**src/rtl/cpu_isa_pkg.sv**
```systemverilog
`default_nettype none
// ============================================================================
// Module   : cpu_isa_pkg
// Purpose  : Shared ISA definitions for the fetch/decode pair: opcode
//            encodings, the HALT instruction word, the fetch buffer entry
//            type and the fetch unit state encoding.
// Ports    : none (package)
// Revision : 1.0 - initial release
// ============================================================================
package cpu_isa_pkg;

   localparam int OPCODE_W = 4;

   localparam logic [OPCODE_W-1:0] OP_ADD  = 4'h0;
   localparam logic [OPCODE_W-1:0] OP_SUB  = 4'h1;
   localparam logic [OPCODE_W-1:0] OP_AND  = 4'h2;
   localparam logic [OPCODE_W-1:0] OP_OR   = 4'h3;
   localparam logic [OPCODE_W-1:0] OP_XOR  = 4'h4;
   localparam logic [OPCODE_W-1:0] OP_SHL  = 4'h5;
   localparam logic [OPCODE_W-1:0] OP_SHR  = 4'h6;
   localparam logic [OPCODE_W-1:0] OP_LDI  = 4'h7;
   localparam logic [OPCODE_W-1:0] OP_LD   = 4'h8;
   localparam logic [OPCODE_W-1:0] OP_ST   = 4'h9;
   localparam logic [OPCODE_W-1:0] OP_BR   = 4'hA;
   localparam logic [OPCODE_W-1:0] OP_CALL = 4'hB;
   localparam logic [OPCODE_W-1:0] OP_RET  = 4'hC;
   localparam logic [OPCODE_W-1:0] OP_NOP  = 4'hD;
   localparam logic [OPCODE_W-1:0] OP_ERR  = 4'hE;
   localparam logic [OPCODE_W-1:0] OP_HALT = 4'hF;

   localparam int INSTR_W = 16;
   localparam int PC_W    = 16;

   localparam logic [INSTR_W-1:0] HALT_WORD = 16'hFFFF;

   typedef struct packed {
      logic [INSTR_W-1:0] instr;
      logic [PC_W-1:0]    pc;
   } fetch_entry_t;

   typedef enum logic [0:0] {
      IFU_RUN    = 1'b0,
      IFU_HALTED = 1'b1
   } ifu_state_t;

endpackage
`default_nettype wire

```
**src/rtl/ifu_fifo.sv**
```systemverilog
`default_nettype none
// ============================================================================
// Module   : ifu_fifo
// Purpose  : Synchronous instruction buffer of fetch_entry_t. The head entry
//            is read straight from the storage registers, so a word pushed in
//            one cycle is visible at the head in the next.
// Ports    : clk, rst_n        clock / async active-low reset
//            flush             empty the buffer (wins over push/pop)
//            push, push_data   write one entry
//            pop               retire the head entry (only when valid)
//            head, valid       current head entry and its valid flag
//            count             number of stored entries
// Revision : 1.0 - initial release
// ============================================================================
module ifu_fifo
   import cpu_isa_pkg::*;
#(
   parameter int DEPTH = 2,
   parameter int CNT_W = $clog2(DEPTH) + 1
) (
   input  logic             clk,
   input  logic             rst_n,
   input  logic             flush,
   input  logic             push,
   input  fetch_entry_t     push_data,
   input  logic             pop,
   output fetch_entry_t     head,
   output logic             valid,
   output logic [CNT_W-1:0] count
);

   localparam int PTR_W = $clog2(DEPTH);

   fetch_entry_t     mem [DEPTH];
   logic [PTR_W-1:0] wr_ptr;
   logic [PTR_W-1:0] rd_ptr;

   // Pointers wrap naturally because DEPTH is a power of two.
   always_ff @(posedge clk or negedge rst_n) begin
      if (!rst_n) begin
         wr_ptr <= '0;
         rd_ptr <= '0;
         count  <= '0;
      end else if (flush) begin
         wr_ptr <= '0;
         rd_ptr <= '0;
         count  <= '0;
      end else begin
         if (push) wr_ptr <= wr_ptr + PTR_W'(1);
         if (pop)  rd_ptr <= rd_ptr + PTR_W'(1);
         case ({push, pop})
            2'b10:   count <= count + CNT_W'(1);
            2'b01:   count <= count - CNT_W'(1);
            default: count <= count;
         endcase
      end
   end

   // Storage carries no reset; validity is tracked by count alone.
   always_ff @(posedge clk) begin
      if (push && !flush) mem[wr_ptr] <= push_data;
   end

   assign head  = mem[rd_ptr];
   assign valid = (count != '0);

endmodule
`default_nettype wire

```
**src/rtl/instr_fetch_unit.sv**
```systemverilog
`default_nettype none
// ============================================================================
// Module   : instr_fetch_unit
// Purpose  : Instruction fetch front end. Generates the PC, issues one
//            outstanding imem read at a time, buffers returned words in
//            ifu_fifo and presents {instr, instr_pc} to decode. Handles PC
//            redirects and the decoder's HALT (sticky until reset).
// Config   : IFU_LOCAL_HALT_EN - when defined, fetching stops after a
//            HALT_WORD response is buffered, until the next redirect.
// Ports    : clk, rst_n                      clock / async active-low reset
//            imem_req, imem_addr             registered read request
//            imem_rvalid, imem_rdata         read response
//            instr_valid, instr, instr_pc    buffer head to decode
//            instr_ready                     decode accepts head
//            redirect, redirect_pc           flush and refetch
//            halt_in                         decoder HALT for the head
//            halted                          sticky halt status
// Revision : 1.0 - initial release
// ============================================================================
module instr_fetch_unit
   import cpu_isa_pkg::*;
#(
   parameter int                ADDR_W     = 16,
   parameter int                DATA_W     = 16,
   parameter logic [ADDR_W-1:0] RESET_PC   = '0,
   parameter int                FIFO_DEPTH = 2
) (
   input  logic              clk,
   input  logic              rst_n,
   output logic              imem_req,
   output logic [ADDR_W-1:0] imem_addr,
   input  logic              imem_rvalid,
   input  logic [DATA_W-1:0] imem_rdata,
   output logic              instr_valid,
   output logic [DATA_W-1:0] instr,
   output logic [ADDR_W-1:0] instr_pc,
   input  logic              instr_ready,
   input  logic              redirect,
   input  logic [ADDR_W-1:0] redirect_pc,
   input  logic              halt_in,
   output logic              halted
);

   localparam int CNT_W = $clog2(FIFO_DEPTH) + 1;

   ifu_state_t        state;
   logic [ADDR_W-1:0] fetch_pc;
   logic              outstanding;
   logic              discard;
   logic              prehalt;
   logic [CNT_W-1:0]  count;

   logic              fire;
   logic              halt_fire;
   logic              redir_act;
   logic              room;
   logic              issue;
   logic              rsp_drop;
   logic              push;
   logic              flush;
   fetch_entry_t      push_data;
   fetch_entry_t      head;

   assign fire      = instr_valid & instr_ready;
   assign halt_fire = (state == IFU_RUN) & halt_in & fire;
   // Halt takes priority over a simultaneous redirect.
   assign redir_act = (state == IFU_RUN) & redirect & ~halt_fire;

   // Buffered words plus the in-flight one must leave a free slot.
   assign room  = ({1'b0, count} + (CNT_W+1)'(outstanding)) < (CNT_W+1)'(FIFO_DEPTH);
   assign issue = (state == IFU_RUN) & ~outstanding & ~redirect & ~halt_fire & ~prehalt & room;

   // Responses to stale requests (pre-redirect or post-halt) never reach decode.
   assign rsp_drop  = discard | redirect | halt_fire | (state == IFU_HALTED);
   assign push      = imem_rvalid & ~rsp_drop;
   assign flush     = redir_act | halt_fire;
   // imem_addr still holds the address of the single outstanding read.
   assign push_data = '{instr: imem_rdata, pc: imem_addr};

   always_ff @(posedge clk or negedge rst_n) begin
      if (!rst_n) begin
         state       <= IFU_RUN;
         halted      <= 1'b0;
         fetch_pc    <= RESET_PC;
         outstanding <= 1'b0;
         discard     <= 1'b0;
         imem_req    <= 1'b0;
         imem_addr   <= RESET_PC;
      end else begin
         imem_req <= issue;
         if (issue) begin
            imem_addr   <= fetch_pc;
            fetch_pc    <= fetch_pc + ADDR_W'(1);
            outstanding <= 1'b1;
         end else if (imem_rvalid) begin
            outstanding <= 1'b0;
         end

         if (redir_act) fetch_pc <= redirect_pc;

         if (imem_rvalid)
            discard <= 1'b0;
         else if (redir_act && outstanding)
            discard <= 1'b1;

         if (halt_fire) begin
            state  <= IFU_HALTED;
            halted <= 1'b1;
         end
      end
   end

`ifdef IFU_LOCAL_HALT_EN
   // Stop fetching once a HALT word is buffered; a redirect resumes fetch.
   always_ff @(posedge clk or negedge rst_n) begin
      if (!rst_n)
         prehalt <= 1'b0;
      else if (redir_act)
         prehalt <= 1'b0;
      else if (push && (imem_rdata == HALT_WORD))
         prehalt <= 1'b1;
   end
`else
   assign prehalt = 1'b0;
`endif

   ifu_fifo #(
      .DEPTH (FIFO_DEPTH),
      .CNT_W (CNT_W)
   ) u_fifo (
      .clk       (clk),
      .rst_n     (rst_n),
      .flush     (flush),
      .push      (push),
      .push_data (push_data),
      .pop       (fire),
      .head      (head),
      .valid     (instr_valid),
      .count     (count)
   );

   assign instr    = head.instr;
   assign instr_pc = head.pc;

endmodule
`default_nettype wire
```
**config.mk**
```make
export PLATFORM = ihp-sg13g2
export DESIGN_NAME = instr_fetch_unit
export DESIGN_NICKNAME = d
export VERILOG_FILES = /design/src/rtl/cpu_isa_pkg.sv /design/src/rtl/ifu_fifo.sv /design/src/rtl/instr_fetch_unit.sv
export SDC_FILE = /design/constraint.sdc
export NUM_CORES = 1
export LEC_CHECK = 0
export ABC_AREA = 1
export BUFFER_PORTS_ARGS = -buffer_cell sg13g2_buf_2
export CORE_ASPECT_RATIO = 0.75
export CORE_MARGIN = 20
export CORE_UTILIZATION = 25
export CTS_BUF_LIST = sg13g2_buf_16
export CTS_CLUSTER_SIZE = 7
export DETAILED_ROUTE_END_ITERATION = 12
export HOLD_SLACK_MARGIN = 0.03
export PLACE_DENSITY_LB_ADDON = 0.05
export SETUP_SLACK_MARGIN = 0.4
export SYNTH_ARGS = -nofsm -noshare
export SYNTH_HDL_FRONTEND = slang
export SYNTH_SLANG_ARGS = --single-unit
```
**constraint.sdc**
```tcl
create_clock -name clk -period 4.55 [get_ports clk]
set_clock_uncertainty 0.2 [all_clocks]
set_input_delay 0.91 -clock clk [delete_from_list [all_inputs] [get_ports clk]]
set_output_delay 0.91 -clock clk [all_outputs]
set_load 0.02 [all_outputs]
```
== Word-level counts from Yosys, hierarchy flattened ==
Memory sizes are Yosys's and may differ from the RTL's.
Index checks and enable logic that the tools add are counted.
Operators by class
  $add $sub $neg: 6
  magnitude comparators: 1
  equality and inequality tests: 2
  muxes and demuxes: 14
  bitwise logic cells: 19
  reduce and logical (&&, ||, !) cells: 10
Operators with widths (number)
  $mux W16: 2
  $add A16 B1 Y16 const B: 1
  $reduce_bool A2 Y1: 6
  $and A1 B1 Y1: 10
  $mux W1: 10
  $not A1 Y1: 5
  $or A1 B1 Y1: 4
  $pmux W2 S2: 1
  $add A2 B1 Y3: 1
  $lt A3 B2 Y1 const B: 1
  $reduce_bool A3 Y1: 1
  $add A1 B1 Y1 const B: 2
  $add A2 B1 Y2 const B: 1
  $eq A2 B1 Y1 const B: 1
  $eq A2 B2 Y1 const B: 1
  $logic_and A1 B1 Y1: 2
  $mux W2: 1
  $sub A2 B1 Y2 const B: 1
  $logic_not A1 Y1: 1
Storage, ports and cells
  register bits: 40
  RAM bits: 64
  bits of input ports: 38
  word-level logic and storage cells: 62
  memories kept: 1
Memories
  u_fifo.mem: words 2, bits a word 32, read ports 1, clocked after Yosys merged registers in 0, write ports 1, RTL line ifu_fifo.sv:34  | fetch_entry_t mem [DEPTH];

== Logic depth before layout (Yosys ltp) ==
Gate-level depths: netlist of the first run.
  word-level depth: 10
  depth in mapped cells: 12
  gate-level depth less buffers: 12

== By module ==
A second synthesis of the first run with hierarchy kept.
Second synthesis, totals
  cell total of the unflattened synthesis: 506
  area total of the unflattened synthesis: 8832.5 um^2
By module, submodules not included
  ifu_fifo: times used 1, cells each 305, area an instance 5717.2 um^2
  instr_fetch_unit: times used 1, cells each 201, area an instance 3115.3 um^2

== Worst setup path after synthesis of the first run ==
No wires, ideal clock.
  path kind: input -> register
  from: input port instr_ready
  to: register fetch_pc[14]
  setup time: 0.125 ns
  arrival: 1.657 ns
  required time: 4.225 ns
  setup slack: 2.568 ns
  stages on the path: 10
  buffers on the path: 2
  cell sequence: nand2_2 nor2_1 nand2_1 nand2_1 buf_2 inv_2 buf_2 nand2_2 xnor2_1 a21oi_2
Between the ends
  cells in the longest elaborated chain, start to end: 6
Ends and longest elaborated chain
  start: declaration: RTL line instr_fetch_unit.sv:37  | input logic instr_ready,
  $and A1 B1 Y1: RTL line instr_fetch_unit.sv:64  | assign fire = instr_valid & instr_ready;
  $and A1 B1 Y1: RTL line instr_fetch_unit.sv:65  | assign halt_fire = (state == IFU_RUN) & halt_in & fire;
  $not A1 Y1: RTL line instr_fetch_unit.sv:71  | assign issue = (state == IFU_RUN) & ~outstanding & ~redirect & ~halt_fire & ~prehalt & room;
  $and A1 B1 Y1 (2 in a row): RTL line instr_fetch_unit.sv:71
  via issue: RTL line instr_fetch_unit.sv:57  | logic issue;
  $reduce_bool A2 Y1 (no source line)
  end signal: assignment: RTL line instr_fetch_unit.sv:93  | fetch_pc <= fetch_pc + ADDR_W'(1);
  end signal: assignment: RTL line instr_fetch_unit.sv:99  | if (redir_act) fetch_pc <= redirect_pc;
  end: declaration: RTL line instr_fetch_unit.sv:47  | logic [ADDR_W-1:0] fetch_pc;
The timed path passes the listed nets, and every way through them passes these cells.
A chain may end at the register's enable or synchronous reset.

== Worst setup path after layout of the first run ==
  from: register u_fifo.rd_ptr
  to: output port instr_pc[12]
Between the ends
  cells in the longest elaborated chain, start to end: 1
Ends and longest elaborated chain
  start: declaration: RTL line ifu_fifo.sv:36  | logic [PTR_W-1:0] rd_ptr;
  start signal: assignment: RTL line ifu_fifo.sv:50  | if (pop) rd_ptr <= rd_ptr + PTR_W'(1);
  $mem_v2 Z2 W32
  end: declaration: RTL line instr_fetch_unit.sv:36  | output logic [ADDR_W-1:0] instr_pc,
No other way between the ends.

==> flow_summary.json, run 1 <==
{
  "outcome": "finished with violations",
  "violations": "max-fanout violations",
  "clock_path_buffers": 2,
  "ys_seq_elements": 104,
  "crit_path_end_kind": "output port",
  "routabilityCongestion": 0.517,
  "fill_cells": 2234,
  "netlist_instances": 494,
  "antennaDiodeCount": 0,
  "grt_first_pass_wirelength_mm": 27.6,
  "ant_nets": 0,
  "fin_cells": 682,
  "hold_buffers": 0,
  "mostFrequentLayoutCells": "dfrbpq_1, nand2_1, o21ai_1",
  "dr.pass1.iters": 3,
  "area_growth_pct": 24.8,
  "vias": 3574,
  "core_region_area_um2": 33100,
  "avgSynthCellArea_um2": 17.4,
  "dp_cells": 657,
  "fin_crit_ns": 2.57,
  "post_drt_wl_per_cell_um": 26.0,
  "cts-root-buf": "buf_16",
  "fp.dieH_um": 200,
  "synth_comb_area_leader": "simple AND/OR/NAND/NOR gates",
  "grt_util_all_layers": 0.0484,
  "wl_mm": 17.7,
  "drc": 0,
  "cts_made_buffers": 17,
  "finalPower_mw": 2.37,
  "clk_latency_ns": 0.22,
  "cts_sinks": 104,
  "grt_overflow": 0,
  "setup_violations": 0,
  "final_common_cell": "dfrbpq_1",
  "std_cell_rows": 41,
  "hold_viol_final": 0,
  "crit_buf_inv": 3,
  "hp-class": "reg2reg",
  "critPathKind": "reg2out",
  "seq_area_frac_synth": 0.594,
  "port_buffers": 88,
  "leakage_nw": 1440,
  "final_nets": 714,
  "yosysWarnings": 1,
  "synth_area_leader_cell": "dfrbpq_1",
  "fin_tns_setup_ns": 0,
  "critical_path.top_delay_family": "buffers and inverters",
  "synthTopCellsByArea": "dfrbpq_1, o21ai_1, nand2_1, mux2_1, inv_1",
  "synth_xor_area_frac": 0.0118,
  "cts_setup_buffers": 0,
  "start_kind": "flip-flop",
  "start_util": 0.259,
  "cts_resized": 0,
  "cts_tree": "built",
  "cpMostUsedCell": "buf_1",
  "maxSlewViolCount": 0,
  "maxSlewHeadroom": 0.885,
  "place_ws_ns": 1.90,
  "place_area_um2": 9890,
  "grt_max_degree": 17,
  "synth-main-ff-cell": "dfrbpq_1",
  "die_area_um2": 50900,
  "maxCapViolCount": 0,
  "tightest_slew_ns": 0.288,
  "cpMaxStageDelayCell": "dfrbpq_1",
  "layout-drive-gt1-share": 0.169,
  "synth-compound-area-share": 0.124,
  "cts.reportedPaths.clkPinSlew_ns": 0.03,
  "drv_fanout": 1,
  "post-route-period-util": 0.564,
  "crit_required_ns": 3.44,
  "io_pins": 89,
  "synth-simple-area-share": 0.135,
  "fmax_ghz": 0.390,
  "max_stage_delay_ns": 0.33,
  "antenna_found_initial": 0,
  "dpl.hpwl_mm": 14.3,
  "setup_ws_ns": 1.98,
  "cp_max_fo": 8,
  "finalInstanceArea_um2": 10700,
  "netlist.area_leader.share": 0.594,
  "crit_path_cell_trace": "buf_1, buf_1, mux2_1, buf_2",
  "synthesis.area_um2": 8580,
  "viasPerCell": 5.24,
  "grt_setup_unrepaired": "no",
  "crit_arrival_ns": 1.46,
  "p_per_area_nw_per_um2": 221,
  "die_w_um": 254,
  "grt_pass1_vias": 4065,
  "dr.first_iter.drc_count": 112,
  "ir_drop_mv": 1.91,
  "synth_mux_area_frac": 0.0677,
  "htree_levels": 4,
  "ys_types": 26,
  "taps": 0
}
final cells by class:
cell class	instances	area, µm²	share of cell area
clock inverters	8	43.5	0.00407
multi-input cells	298	2900	0.271
inverters	65	356	0.0332
repair buffers	126	1070	0.100
tie cells	64	464	0.0434
flip-flops and latches	104	5090	0.476
clock buffers	17	771	0.0720
worst paths after layout:
| check | startpoint | to | slack, ns | depth (start not counted) |
|---|---|---|---|---|
| min reg2reg | u_fifo.mem[0][9] | u_fifo.mem[0][9] | 0.09 | 2 |
| max reg2reg | u_fifo.count[1] | u_fifo.mem[1][25] | 2.56 | 14 |
| max in group asynchronous | rst_n | imem_addr[3] | 2.92 | 3 |
| max | u_fifo.rd_ptr | instr_pc[12] | 1.98 | 4 |
| min in group asynchronous | rst_n | imem_addr[12] | 0.73 | 1 |
| min | u_fifo.mem[0][9] | u_fifo.mem[0][9] | 0.09 | 2 |
layer usage:
| layer | GRT usage | up-vias | wire length [µm] |
|---|---|---|---|
| Metal2 | 0.106 | 1576 | 8830 |
| Metal5 | 0 | - | 0 |
| Metal1 | - | 1995 | - |
| Metal3 | 0.0889 | 3 | 8910 |
| Metal4 | 0 | 0 | 11 |
worst min-delay path: stages (launching register included):
cell,delay [ns]
dfrbpq_1,0.17
nand2_1,0.04
o21ai_1,0.04
synthesized netlist by cell type, types with 2 or more instances:
cell / n
xnor2_1: 7
nor2_1: 19
buf_2: 9
nand3b_1: 2
a21o_1: 3
dfrbpq_1: 104
nor4_1: 2
nand2_1: 95
mux2_1: 32
nand2_2: 5
nand4_1: 3
nor3_2: 3
inv_1: 64
nor3_1: 3
o21ai_1: 92
buf_1: 16
nand3_1: 8
a221oi_1: 2
nand2b_1: 3
a21oi_1: 16
logic make-up (layout without fill, tap and decap cells):
kind of cell | count (synthesis) | in the layout
buffers and inverters | 91 | 216
flip-flops | 104 | 104
multiplexers | 32 | 32
XOR/XNOR | 7 | 7
AND/OR/NAND/NOR | 145 | 145
other | 1 | 64
AO/OA/AOI/OAI | 114 | 114
sequential cells by signal, indices dropped and copies added (netlist names):
name and flops:
u_fifo.rd_ptr 1, imem_req 1, discard 1, u_fifo.wr_ptr 1, imem_addr 16, state 1
u_fifo.mem 64, fetch_pc 16, u_fifo.count 2, outstanding 1
stage by stage:
stage,hold slack [ns],util
6_report,0.0867,0.323
5_1_grt,0.100,0.323
4_1_cts,0.0895,0.323
3_5_place_dp,0.0812,0.299
3_3_place_gp,0.0780,0.299
2_1_floorplan,0.0676,-
power by group:
group	switching, mW	internal, mW
sequential	0.0253	1.27
clock	0.275	0.544
combinational	0.130	0.121
Power figures use the tool's default switching activity.
==> run 2: changes to the inputs <==
==> constraint.sdc (replaced) <==
create_clock -name clk -period 2.5 [get_ports clk]
set_clock_uncertainty 0.2 [all_clocks]
set_input_delay 0.5 -clock clk [delete_from_list [all_inputs] [get_ports clk]]
set_output_delay 0.5 -clock clk [all_outputs]
set_load 0.02 [all_outputs]
==> run 2 against run 1 <==
Net effect: the run still ends with max-fanout violations unresolved; sequential cell count unchanged; design area is 0.75% higher; power grew 83%; clock-buffer cell count unchanged; sequential share of layout area fell by 0.35 points; sequential power increased by 81%; via count is 0.90% higher; first-iteration DRC count is 12% lower; combinational power grew 88%.
==> flow_summary.json, run 2 (synthesis gave the netlist of run 1 again) <==
{
  "outcome": "finished with violations",
  "violations": "max-fanout violations",
  "die_w_um": 254,
  "regToRegEndpoint": "imem_addr[13]",
  "viasPerCell": 5.22,
  "fmax_ghz": 0.519,
  "dpl.hpwl_mm": 14.1,
  "crit_path_cell_trace": "buf_4, buf_1, mux2_1, buf_2",
  "wl_mm": 17.7,
  "r2r_cells": 11,
  "drc": 0,
  "final_nets": 723,
  "tightest_slew_ns": 0.236,
  "crit_required_ns": 1.80,
  "grt_util_all_layers": 0.0479,
  "grt_first_pass_wirelength_mm": 27.3,
  "io_pins": 89,
  "maxCapViolCount": 0,
  "crit_cells": 4,
  "port_buffers": 88,
  "mostFrequentLayoutCells": "dfrbpq_1, nand2_1, o21ai_1, buf_2, inv_1",
  "largest_reg_flops": 64,
  "antennaDiodeCount": 0,
  "leakage_nw": 1450,
  "grt_max_degree": 17,
  "drv_fanout": 1,
  "top_register": "u_fifo.mem",
  "setup_violations": 0,
  "fin_util": 0.326,
  "crit_arrival_ns": 1.23,
  "cts-root-buf": "buf_16",
  "fp.dieH_um": 200,
  "fin_cells": 691,
  "worstReg2RegStart": "u_fifo.count[1]",
  "endpoint": "instr_pc[13]",
  "cpMaxStageDelayCell": "dfrbpq_1",
  "layout-drive-gt1-share": 0.174,
  "p_per_area_nw_per_um2": 401,
  "critPathKind": "reg2out",
  "ant_nets": 0,
  "rrSetupSlack_ns": 0.68,
  "taps": 0,
  "whs_path_depth": 2,
  "maxSlewHeadroom": 0.906,
  "cts_setup_buffers": 0,
  "finalPower_mw": 4.32,
  "start_kind": "flip-flop",
  "clock_path_buffers": 2,
  "hp-class": "reg2reg",
  "critical_path.top_delay_family": "buffers and inverters",
  "post_drt_wl_per_cell_um": 25.6,
  "critPathLaunch": "u_fifo.rd_ptr",
  "grt_pass1_vias": 4109,
  "cts_made_buffers": 17,
  "reg.largest.list": "u_fifo.mem (64), fetch_pc (16), imem_addr (16)",
  "dr.pass1.iters": 4,
  "maxSlewViolCount": 0,
  "post-route-period-util": 0.771,
  "holdWs_ns": 0.0851,
  "cts.reportedPaths.clkPinSlew_ns": 0.03,
  "crit_buf_inv": 3,
  "crit_path_end_kind": "output port",
  "grt_setup_unrepaired": "no",
  "cts_sinks": 104,
  "area_growth_pct": 25.7,
  "final_common_cell": "dfrbpq_1",
  "core_region_area_um2": 33100,
  "die_area_um2": 50900,
  "fin_crit_ns": 1.93,
  "grt_overflow": 0,
  "dp_cells": 666,
  "htree_levels": 4,
  "routabilityCongestion": 0.518,
  "cts_tree": "built",
  "start_util": 0.259,
  "antenna_found_initial": 0,
  "vias": 3606,
  "max_stage_delay_ns": 0.27,
  "hold_viol_final": 0,
  "hold_buffers": 0,
  "cts_resized": 0,
  "cp_max_fo": 8,
  "dr.first_iter.drc_count": 99,
  "clk_latency_ns": 0.22,
  "fin_tns_setup_ns": 0,
  "std_cell_rows": 41,
  "ir_drop_mv": 4.76
}
==> run 2: changes by cell type in the layout (fill, tap and decap cells not counted) <==
cell   previous run  this run
buf_4             0         1
buf_2            88        92
buf_1            38        42
==> run 2: worst reg2reg max path: stages, from the launching register on <==
cell,delay (ns)
dfrbpq_1,0.21
inv_1,0.07
nand2_1,0.08
nand2_2,0.09
nor2_1,0.12
nand2_1,0.09
nand2_1,0.16
buf_1,0.19
buf_1,0.16
buf_1,0.19
nand2_1,0.09
o21ai_1,0.04
==> run 2: report_power, final <==
group	internal (mW)	total (mW)	switching, mW
logic	0.228	0.473	0.245
clock network	0.991	1.50	0.508
registers	2.31	2.35	0.0377
total	3.53	4.32	0.791
==> run 2: routing by layer <==
metal   track usage  vias up  wire length (µm)
Metal1            -     2017                 -
Metal2        0.105     1581              8790
Metal3       0.0880        8              8880
Metal4            0        0                45
Metal5            0        -                 0
==> run 2: worst min path at each step <==
stage	startpoint	to	slack [ns]
6_report	u_fifo.mem[1][29]	u_fifo.mem[1][29]	0.09
5_1_grt	u_fifo.mem[1][27]	u_fifo.mem[1][27]	0.1
4_1_cts	u_fifo.mem[1][24]	u_fifo.mem[1][24]	0.09
3_5_place_dp	u_fifo.mem[1][29]	u_fifo.mem[1][29]	0.08
3_3_place_gp	u_fifo.mem[1][0]	u_fifo.mem[1][0]	0.08
2_1_floorplan	u_fifo.mem[0][0]	u_fifo.mem[0][0]	0.07
==> run 2: final cells by class <==
class / instances / area (µm²)
Inverter: 65 / 356
Clock inverter: 8 / 43.5
Multi-Input combinational cell: 298 / 2900
Timing Repair Buffer: 135 / 1150
Sequential cell: 104 / 5090
Tie cell: 64 / 464
Clock buffer: 17 / 771
Fill cell: 2196 / 22300
==> run 2: per-stage QoR <==
stage                     cell area [µm²]  worst slack [ns]
after floorplan                      9040             0.928
after global placement               9970             0.537
after detailed placement             9970             0.460
after CTS                           10800             0.477
after global routing                10800             0.416
final                               10800             0.572
